===== config.mk =====
export PLATFORM = asap7
export DESIGN_NAME = timer_cap
export DESIGN_NICKNAME = d
export VERILOG_FILES = /design/src/rtl/timer_cap.sv
export SDC_FILE = /design/constraint.sdc
export NUM_CORES = 1
export LEC_CHECK = 0
export CAP_MARGIN = 30
export CORE_ASPECT_RATIO = 1.2
export CORE_MARGIN = 1.5
export CORE_UTILIZATION = 64
export CORNER = TC
export DETAILED_ROUTE_END_ITERATION = 6
export DONT_BUFFER_PORTS = 1
export PLACE_DENSITY = 0.89
export SETUP_SLACK_MARGIN = 10.0
export SYNTH_ARGS = -nofsm -noshare
export SYNTH_HDL_FRONTEND = slang
export SYNTH_SLANG_ARGS = --single-unit

===== constraint.sdc =====
# times in ps, capacitances in fF
create_clock -name clk -period 395 [get_ports clk]
set_input_delay 79 -clock clk [delete_from_list [all_inputs] [get_ports clk]]
set_output_delay 79 -clock clk [all_outputs]
set_load 1 [all_outputs]

===== src/rtl/timer_cap.sv =====
// timer_cap: parametrised general-purpose timer with a wrap/one-shot main counter,
// an independent periodic tick prescaler, preload, and an input-capture register
// with a valid/ack handshake and sticky overflow.
module timer_cap #(
    parameter int unsigned WIDTH       = 32,
    parameter int unsigned TICK_PERIOD = 1105919
) (
    input  logic             clk,
    input  logic             rst,
    input  logic             clr,
    input  logic             ena,
    input  logic             mode,
    input  logic             load,
    input  logic [WIDTH-1:0] load_val,
    input  logic             cap_in,
    input  logic             cap_ack,
    output logic [WIDTH-1:0] count,
    output logic             pulse_full,
    output logic             pulse_tick,
    output logic             done,
    output logic [WIDTH-1:0] cap_val,
    output logic             cap_valid,
    output logic             cap_ovf
);

    // Prescaler width is derived from the period; it is not meant to be overridden.
    localparam int unsigned       TICK_W  = $clog2(TICK_PERIOD + 1);
    localparam logic [TICK_W-1:0] TickMax = TICK_W'(TICK_PERIOD);
    localparam logic [WIDTH-1:0]  CntMax  = '1;

    logic [WIDTH-1:0]  count_q, count_d;
    logic              done_q, done_d;
    logic              full_q, full_d;
    logic [TICK_W-1:0] tick_cnt_q, tick_cnt_d;
    logic              tick_q, tick_d;
    logic              cap_d_q;
    logic [WIDTH-1:0]  cap_val_q, cap_val_d;
    logic              cap_valid_q, cap_valid_d;
    logic              cap_ovf_q, cap_ovf_d;
    logic              cap_edge;

    assign cap_edge = cap_in & ~cap_d_q;

    // Main counter next state: clr beats load beats ena.
    always_comb begin
        count_d = count_q;
        done_d  = done_q;
        full_d  = 1'b0;
        if (clr) begin
            count_d = '0;
            done_d  = 1'b0;
        end else if (load) begin
            count_d = load_val;
            done_d  = 1'b0;
        end else if (ena) begin
            if (count_q != CntMax) begin
                count_d = count_q + WIDTH'(1);
            end else if (!mode) begin
                count_d = '0;
                full_d  = 1'b1;
            end else if (!done_q) begin
                // One-shot expiry: hold at MAX and flag once.
                full_d = 1'b1;
                done_d = 1'b1;
            end
        end
    end

    // Tick prescaler next state; independent of count, load and mode.
    always_comb begin
        tick_cnt_d = tick_cnt_q;
        tick_d     = 1'b0;
        if (clr) begin
            tick_cnt_d = '0;
        end else if (ena) begin
            if (tick_cnt_q == TickMax) begin
                tick_cnt_d = '0;
                tick_d     = 1'b1;
            end else begin
                tick_cnt_d = tick_cnt_q + TICK_W'(1);
            end
        end
    end

    // Capture next state; samples the pre-update count and ignores ena.
    always_comb begin
        cap_val_d   = cap_val_q;
        cap_valid_d = cap_valid_q;
        cap_ovf_d   = cap_ovf_q;
        if (clr) begin
            cap_valid_d = 1'b0;
            cap_ovf_d   = 1'b0;
        end else if (cap_edge) begin
            if (!cap_valid_q || cap_ack) begin
                cap_val_d   = count_q;
                cap_valid_d = 1'b1;
            end else begin
                cap_ovf_d = 1'b1;
            end
        end else if (cap_ack) begin
            cap_valid_d = 1'b0;
        end
    end

    // State registers with asynchronous active-high reset.
    always_ff @(posedge clk or posedge rst) begin
        if (rst) begin
            count_q     <= '0;
            done_q      <= 1'b0;
            full_q      <= 1'b0;
            tick_cnt_q  <= '0;
            tick_q      <= 1'b0;
            cap_d_q     <= 1'b0;
            cap_val_q   <= '0;
            cap_valid_q <= 1'b0;
            cap_ovf_q   <= 1'b0;
        end else begin
            count_q     <= count_d;
            done_q      <= done_d;
            full_q      <= full_d;
            tick_cnt_q  <= tick_cnt_d;
            tick_q      <= tick_d;
            // Tracks cap_in even during clr so a held input cannot fake an edge.
            cap_d_q     <= cap_in;
            cap_val_q   <= cap_val_d;
            cap_valid_q <= cap_valid_d;
            cap_ovf_q   <= cap_ovf_d;
        end
    end

    assign count      = count_q;
    assign pulse_full = full_q;
    assign pulse_tick = tick_q;
    assign done       = done_q;
    assign cap_val    = cap_val_q;
    assign cap_valid  = cap_valid_q;
    assign cap_ovf    = cap_ovf_q;

endmodule

# Word level (Yosys, flattened, before mapping)
# Index checks and enable logic that the tools add are counted.
dict set report totals {
  input_bits 40
  regBits 91
}
dict set report op_classes {
  bitwise 3
  mux 29
  n_eq_ne 6
  reduce_logical 12
  addsub 2
}
# op count
set ops {}
lappend ops {{$mux W32} 5}
lappend ops {{$mux W21} 3}
lappend ops {{$add A32 B1 Y32 const B} 1}
lappend ops {{$ne A32 B32 Y1 const B} 1}
lappend ops {{$add A21 B1 Y21 const B} 1}
lappend ops {{$eq A21 B21 Y1 const B} 1}
lappend ops {{$mux W1} 21}
lappend ops {{$reduce_bool A3 Y1} 3}
lappend ops {{$reduce_and A2 Y1} 3}
lappend ops {{$reduce_and A3 Y1} 2}
lappend ops {{$ne A4 B2 Y1 const B} 1}
lappend ops {{$reduce_bool A2 Y1} 2}
lappend ops {{$ne A3 B2 Y1 const B} 1}
lappend ops {{$ne A3 B3 Y1 const B} 1}
lappend ops {{$ne A2 B2 Y1 const B} 1}
lappend ops {{$not A1 Y1} 2}
lappend ops {{$and A1 B1 Y1} 1}
lappend ops {{$logic_not A1 Y1} 1}
lappend ops {{$logic_or A1 B1 Y1} 1}

# Longest topological paths before layout
# Gate-level depths: netlist of run 1.
dict set report depth {
  ltp_word 6
  depth_mapped 9
  depth_no_buf 5
}

# Least setup slack after synthesis of run 1
# OpenSTA, ideal clock, no wires.
dict set report synth_timing {
  path_type {input-to-reg}
  startpoint {in load}
  endpoint {reg count_q[28] (netlist: count[28])}
  setup_ps 28.0
  setup_slack_ps 58.1
  n_path_buf 3
  cell_stages 8
  arrival_time_ps 308.9
  path_cell_list {BUFx3 OR2x2 BUFx2 OR5x1 OA31x2 BUFx2 AO21x1 OAI21x1}
}
dict set report synth_between {
  elab_chain_cells 2
  elab_cells_between_ends 5
}
# element line_no
set synth_rtl {}
lappend synth_rtl {{start: declaration} 13} ;# input logic load,
lappend synth_rtl {{$ne A4 B2 Y1 (no source line) (tied with other cells)} n/a}
lappend synth_rtl {{$reduce_and A2 Y1 (no source line) / $mux W32 (equally long branches)} n/a}
lappend synth_rtl {{end signal: assignment} 118} ;# count_q <= count_d;
lappend synth_rtl {{end: declaration} 31} ;# logic [WIDTH-1:0] count_q, count_d;
# Several ways; a longest one is shown, not always the timed one.
# A chain may end at the register's enable or synchronous reset.

# Final worst setup path of run 1
dict set report layout_timing {
  startpoint {reg count_q[3] (netlist: count[3])}
  endpoint {reg count_q[23] (netlist: count[23])}
}
dict set report layout_between {
  elab_chain_cells 5
  elab_cells_between_ends 8
}
# element line_no
set layout_rtl {}
lappend layout_rtl {{$add A32 B1 Y32 / $ne A32 B32 Y1 (equally long branches)} {57, 56}}
lappend layout_rtl {{$mux W32} 56} ;# if (count_q != CntMax) begin
lappend layout_rtl {{$mux W32} 55} ;# end else if (ena) begin
lappend layout_rtl {{$mux W32} 52} ;# end else if (load) begin
lappend layout_rtl {{$mux W32} 49} ;# if (clr) begin
# Several ways; a longest one is shown, not always the timed one. The select of a mux whose other input is x is not followed.

==> impl_metrics.json, run 1 <==
{
  "cts-root-buf": "BUFx4",
  "slew_violations": 0,
  "cts_buffers": 9,
  "hold_ws_ps": 6.25,
  "powerDensity_nw_per_um2": 6220,
  "diodes": 0,
  "grtUsageTotal": 0.107,
  "critPathCaptureType": "flip-flop",
  "fin_util": 0.714,
  "required_ps": 452,
  "grt_max_degree": 92,
  "synth_cells": 551,
  "fin_crit_sh": 0.913,
  "reg2reg_depth": 6,
  "p_leak_uw": 0.0528,
  "ios": 109,
  "grt-ovfl-total": 0,
  "setup_tns_ps": 0,
  "setup.worst_path.end": "count[23]$_DFFE_PP0P_",
  "htree_levels": 3,
  "min_path_type": "input port to flip-flop",
  "ant_nets": 0,
  "cts_hold_buffers": 1,
  "arrival_ps": 418,
  "start_util": 0.652,
  "die_y_um": 15.0,
  "drc": 0,
  "multiInputGateArea_um2": 36.5,
  "yosysSeqAreaShare": 0.445,
  "fin_crit_ps": 361,
  "clk_pin_slew_ps": 25,
  "routed_via_density": 7.62,
  "setup_violations": 0,
  "drv_cap": 0,
  "syn_area_um2": 77.4,
  "hold_depth": 1,
  "ir_drop_mv": 2.60,
  "rows": 44,
  "dr_total_vias": 5552,
  "synthDistinctLibCells": 37,
  "max_slew_margin": 0.378,
  "reg2reg_from": "count[3]$_DFFE_PP0P_",
  "core_um2": 119,
  "hpwl_um": 1280,
  "cpMaxStageDelayCell": "DFFASRHQNx1",
  "worstPathMaxFanout": 15,
  "fmax_mhz": 2770,
  "worst_setup_path_start_kind": "flip-flop",
  "mostFrequentLayoutCells": "DFFASRHQNx1, TIEHIx1, INVx1, NAND2x1, OA21x2",
  "grt_pass1_vias": 5176,
  "cts_resized": 0,
  "finClkSkew_ps": 4.63,
  "cts_setup_buffers": 0,
  "wl_per_cell_um": 2.36,
  "layout.nets": 676,
  "regArea_um2": 34.5,
  "place_congestion": 0.578,
  "drive_above_1_share": 0.214,
  "postSynthAreaPerCell_um2": 0.141,
  "power_uw": 527,
  "cp_cell_sequence": "OR5x1, OR3x1, OA31x2, BUFx3, NAND2x1, OAI22x1",
  "r2r_end": "count[23]$_DFFE_PP0P_",
  "drt-pass1-iter-count": 4,
  "die_w_um": 13.0,
  "finalHoldViolations": 0,
  "syn_to_final_growth_pct": 9.40,
  "setup.worst_path.start": "count[3]$_DFFE_PP0P_",
  "dr.first_iter.drc_count": 249,
  "cts.path.max_buffers": 2,
  "rsz0062_at_grt": "no",
  "cts.sinks": 91,
  "clk_latency_ps": 65,
  "port_buffers": 0,
  "grt_pass1_wl_um": 2670,
  "num-fill-cells": 568,
  "max_stage_delay_ps": 81,
  "r2r_slack_ps": 34,
  "routed_wl_um": 1720,
  "status": "finished clean",
  "crit_type": "flip-flop to flip-flop",
  "die-area_um2": 196,
  "worstMarginPinSlew_ps": 199,
  "ys_warn_count": 1,
  "ys_ff_latch": 91,
  "tritoncts": "built"
}
-- worst min path at each step --
stage,start,end
CTS,clr,cap_valid$_DFFE_PP0P_
floorplan,count[23]$_DFFE_PP0P_,count[23]$_DFFE_PP0P_
global route,clr,cap_valid$_DFFE_PP0P_
detailed placement,cap_in,cap_d_q$_DFF_PP0_
finish,clr,cap_valid$_DFFE_PP0P_
global placement,cap_in,cap_d_q$_DFF_PP0_
-- cell usage after synthesis --
cell type,count,area [um2]
AND2x2,18,1.57
AND2x4,1,0.146
AND3x1,22,1.92
AND4x1,6,0.612
AND5x1,2,0.233
AO21x1,28,2.45
AO22x1,9,1.18
AO31x2,1,0.233
AO32x1,16,1.87
AO32x2,2,0.262
AOI211x1,8,1.40
AOI21x1,3,0.350
AOI22x1,1,0.146
BUFx12f,1,0.262
BUFx2,25,1.82
BUFx3,5,0.437
BUFx6f,2,0.292
DFFASRHQNx1,91,34.5
INVx1,82,3.59
NAND2x1,47,4.11
NAND3x1,2,0.321
NOR2x1,21,1.84
NOR2x2,1,0.146
NOR3x1,6,0.962
OA211x2,2,0.233
OA21x2,46,4.69
OA22x2,1,0.146
OA31x2,6,1.31
OAI21x1,16,1.87
OAI22x1,5,0.729
OR2x2,14,1.22
OR3x1,24,2.10
OR4x1,17,1.74
OR5x1,8,0.933
TIEHIx1,1,0.0437
XNOR2x2,5,0.802
XOR2x2,6,0.962
-- registers in the layout, summed over array words and instances (netlist names) --
signal,flops
cap_val,32
pulse_full,1
cap_valid,1
pulse_tick,1
cap_ovf,1
count,32
done,1
tick_cnt_q,21
cap_d_q,1
-- kinds of logic after synthesis --
logic type                share of synthesized area
and+or+nand+nor                               0.231
AOI/OAI and AO/OA                             0.218
buffers and inverters                        0.0827
DFF                                           0.445
xor gates and xnor gates                     0.0228
other                                      0.000565
-- critical path: cells and delay by family (launching register included) --
family | cells | cell delay (ps)
buf+inv | 1 | 43
flops | 1 | 81
compound gates | 2 | 63
simple gates | 3 | 163
-- layout make-up --
class	instances	share of cell area
inverter	82	0.0427
timing repair buffer	17	0.0188
clock buffer	16	0.0232
tap	88	0.0303
tie	91	0.0470
multi-input combinational	344	0.431
sequential	91	0.407
-- through the flow --
step | setup WS [ps] | area [um2] | std cells
global placement | 52.2 | 82.7 | 712
CTS | 40.0 | 84.7 | 729
global route | 28.1 | 84.7 | 729
detailed placement | 44.7 | 82.7 | 712
floorplan | 58.1 | 81.4 | 641
finish | 34.3 | 84.7 | 729
-- power breakdown --
part	total (uW)	switching [uW]	internal [uW]	leakage [uW]
combinational	108	63.6	44.6	0.0358
sequential	242	16.7	225	0.0146
clock	176	86.2	90.2	0.00247
-- metal layers --
| layer | wire (um) | up-vias | GRT usage |
|---|---|---|---|
| M4 | 245 | 89 | 0.0418 |
| M7 | 0 | - | 0 |
| M5 | 124 | 0 | 0.0482 |
| M3 | 887 | 472 | 0.227 |
| M2 | 461 | 3029 | 0.203 |
| M1 | - | 1962 | - |
| M6 | 0 | 0 | 0 |
Power figures use the tool's default switching activity.
==> run 2: changes to the inputs <==
- CTS_CLUSTER_SIZE: default -> 12
- REMOVE_ABC_BUFFERS: default -> 1
==> run 2 against run 1 <==
  * Wire length is 0.81% lower
  * Sequential power about the same
  * Worst hold slack lost 1.1 ps
  * Die area did not move
  * Critical path type unchanged
  * Critical endpoint is now count[20]$_DFFE_PP0P_
  * Core utilization is essentially flat
  * Cell area hardly changed
  * Final cell count increased by 0.27%
  * Largest power group unchanged
  * Sequential share of layout area barely moved
  * First-iteration DRC count decreased by 31%
  * Register-to-register slack improved by 9.6 ps
  * Global-route usage fell by 0.088 points
  * Power fell by 0.97%
==> impl_metrics.json, run 2 (synthesis gave the netlist of run 1 again) <==
{
  "cts-root-buf": "BUFx4",
  "ios": 109,
  "worstMarginPinSlew_ps": 177,
  "arrival_ps": 399,
  "cts.path.max_buffers": 2,
  "crit_type": "flip-flop to flip-flop",
  "cts_buffers": 9,
  "ir_drop_mv": 2.60,
  "cpMaxStageDelayCell": "DFFASRHQNx1",
  "finClkSkew_ps": 4.64,
  "fin_crit_ps": 351,
  "drv_cap": 0,
  "status": "finished clean",
  "powerDensity_nw_per_um2": 6160,
  "cts_setup_buffers": 0,
  "grt_max_degree": 65,
  "fin_util": 0.714,
  "hpwl_um": 1270,
  "multiInputGateArea_um2": 36.5,
  "start_util": 0.652,
  "cts_resized": 0,
  "ant_nets": 0,
  "setup_tns_ps": 0,
  "wl_per_cell_um": 2.33,
  "fin_crit_sh": 0.889,
  "grtUsageTotal": 0.106,
  "num-fill-cells": 592,
  "clk_pin_slew_ps": 28,
  "routed_via_density": 7.62,
  "dr.first_iter.drc_count": 171,
  "finalHoldViolations": 0,
  "worst_setup_path_start_kind": "flip-flop",
  "p_leak_uw": 0.0528,
  "tritoncts": "built",
  "place_ws_ps": 49.8,
  "layout.nets": 678,
  "port_buffers": 0,
  "crit_family": "simple AND/OR/NAND/NOR gates",
  "die_w_um": 13.0,
  "drt-pass1-iter-count": 4,
  "max_stage_delay_ps": 78,
  "mostFrequentLayoutCells": "DFFASRHQNx1, TIEHIx1, INVx1, NAND2x1, OA21x2",
  "die-area_um2": 196,
  "place_congestion": 0.573,
  "die_y_um": 15.0,
  "fmax_mhz": 2850,
  "cp_cell_sequence": "OR5x1, OR3x1, OA31x2, BUFx3, OAI21x1, AO32x1",
  "syn_to_final_growth_pct": 9.43,
  "min_path_type": "input port to flip-flop",
  "dp.cells": 712,
  "dr_total_vias": 5573,
  "grt-ovfl-total": 0,
  "setup_ws_ps": 43.9,
  "drive_above_1_share": 0.216,
  "critPathCaptureType": "flip-flop",
  "cp.buffers_inverters": 1,
  "regArea_um2": 34.5,
  "setup_violations": 0,
  "rows": 44,
  "clk_latency_ps": 66,
  "max_slew_margin": 0.447,
  "slew_violations": 0,
  "hold_ws_ps": 5.16,
  "diodes": 0,
  "worstPathMaxFanout": 12,
  "final_cells": 731,
  "htree_levels": 3,
  "drc": 0,
  "required_ps": 443,
  "cts.sinks": 91,
  "core_um2": 119,
  "grt_pass1_vias": 5125,
  "rsz0062_at_grt": "no",
  "grt_pass1_wl_um": 2660,
  "routed_wl_um": 1700
}
run 2: changes by cell type in the layout (fill, tap and decap cells not counted), sizes merged:
cell,delta
BUF,-2
INV,+4
run 2: path summary, 6_finish.rpt:
path	from	to	slack, ps	cells past startpoint
setup / recovery	count[7]$_DFFE_PP0P_	count[20]$_DFFE_PP0P_	44	6
hold / removal	clr	tick_cnt_q[5]$_DFFE_PP0P_	5	1
setup reg to reg	count[7]$_DFFE_PP0P_	count[20]$_DFFE_PP0P_	44	6
hold reg to reg	count[23]$_DFFE_PP0P_	count[23]$_DFFE_PP0P_	67	1
max in group asynchronous	rst	tick_cnt_q[2]$_DFFE_PP0P_	252	2
min in group asynchronous	rst	cap_val[16]$_DFFE_PP0P_	19	1
run 2: final cells by class:
cell class              instances  area share
flip-flops and latches         91       0.407
tie cells                      91      0.0470
well taps                      88      0.0303
clock inverters                 4     0.00447
clock buffers                  12      0.0174
repair buffers                 19      0.0205
multi-input cells             344       0.431
inverters                      82      0.0427
run 2: metrics by stage:
| stage | instance area [um2] | total power (uW) |
|---|---|---|
| 3_3_place_gp | 82.7 | 354 |
| 2_1_floorplan | 78.6 | 338 |
| 5_1_grt | 84.7 | 537 |
| 3_5_place_dp | 82.7 | 356 |
| 6_report | 84.7 | 522 |
| 4_1_cts | 84.7 | 522 |
run 2: power breakdown:
part / internal [uW] / switching (uW)
clock network: 74.3 / 96.5
logic: 44.9 / 64.6
registers: 225 / 16.2
run 2: worst register-to-register path: stages (launching register included):
cell         delay (ps)
DFFASRHQNx1          78
OR5x1                76
OR3x1                48
OA31x2               48
BUFx3                43
OAI21x1              13
AO32x1               28
run 2: what timing repair did:
action,in CTS,in global routing
hold buffers,2,1
setup endpoints to repair,0,0
endpoints found under the hold margin,2,1
run 2: routing by layer:
layer,wire (um),global-route usage,up-vias
M6,0,0,0
M1,-,-,1966
M7,0,0,-
M4,244,0.0370,88
M5,109,0.0451,2
M2,479,0.215,3031
M3,871,0.219,486
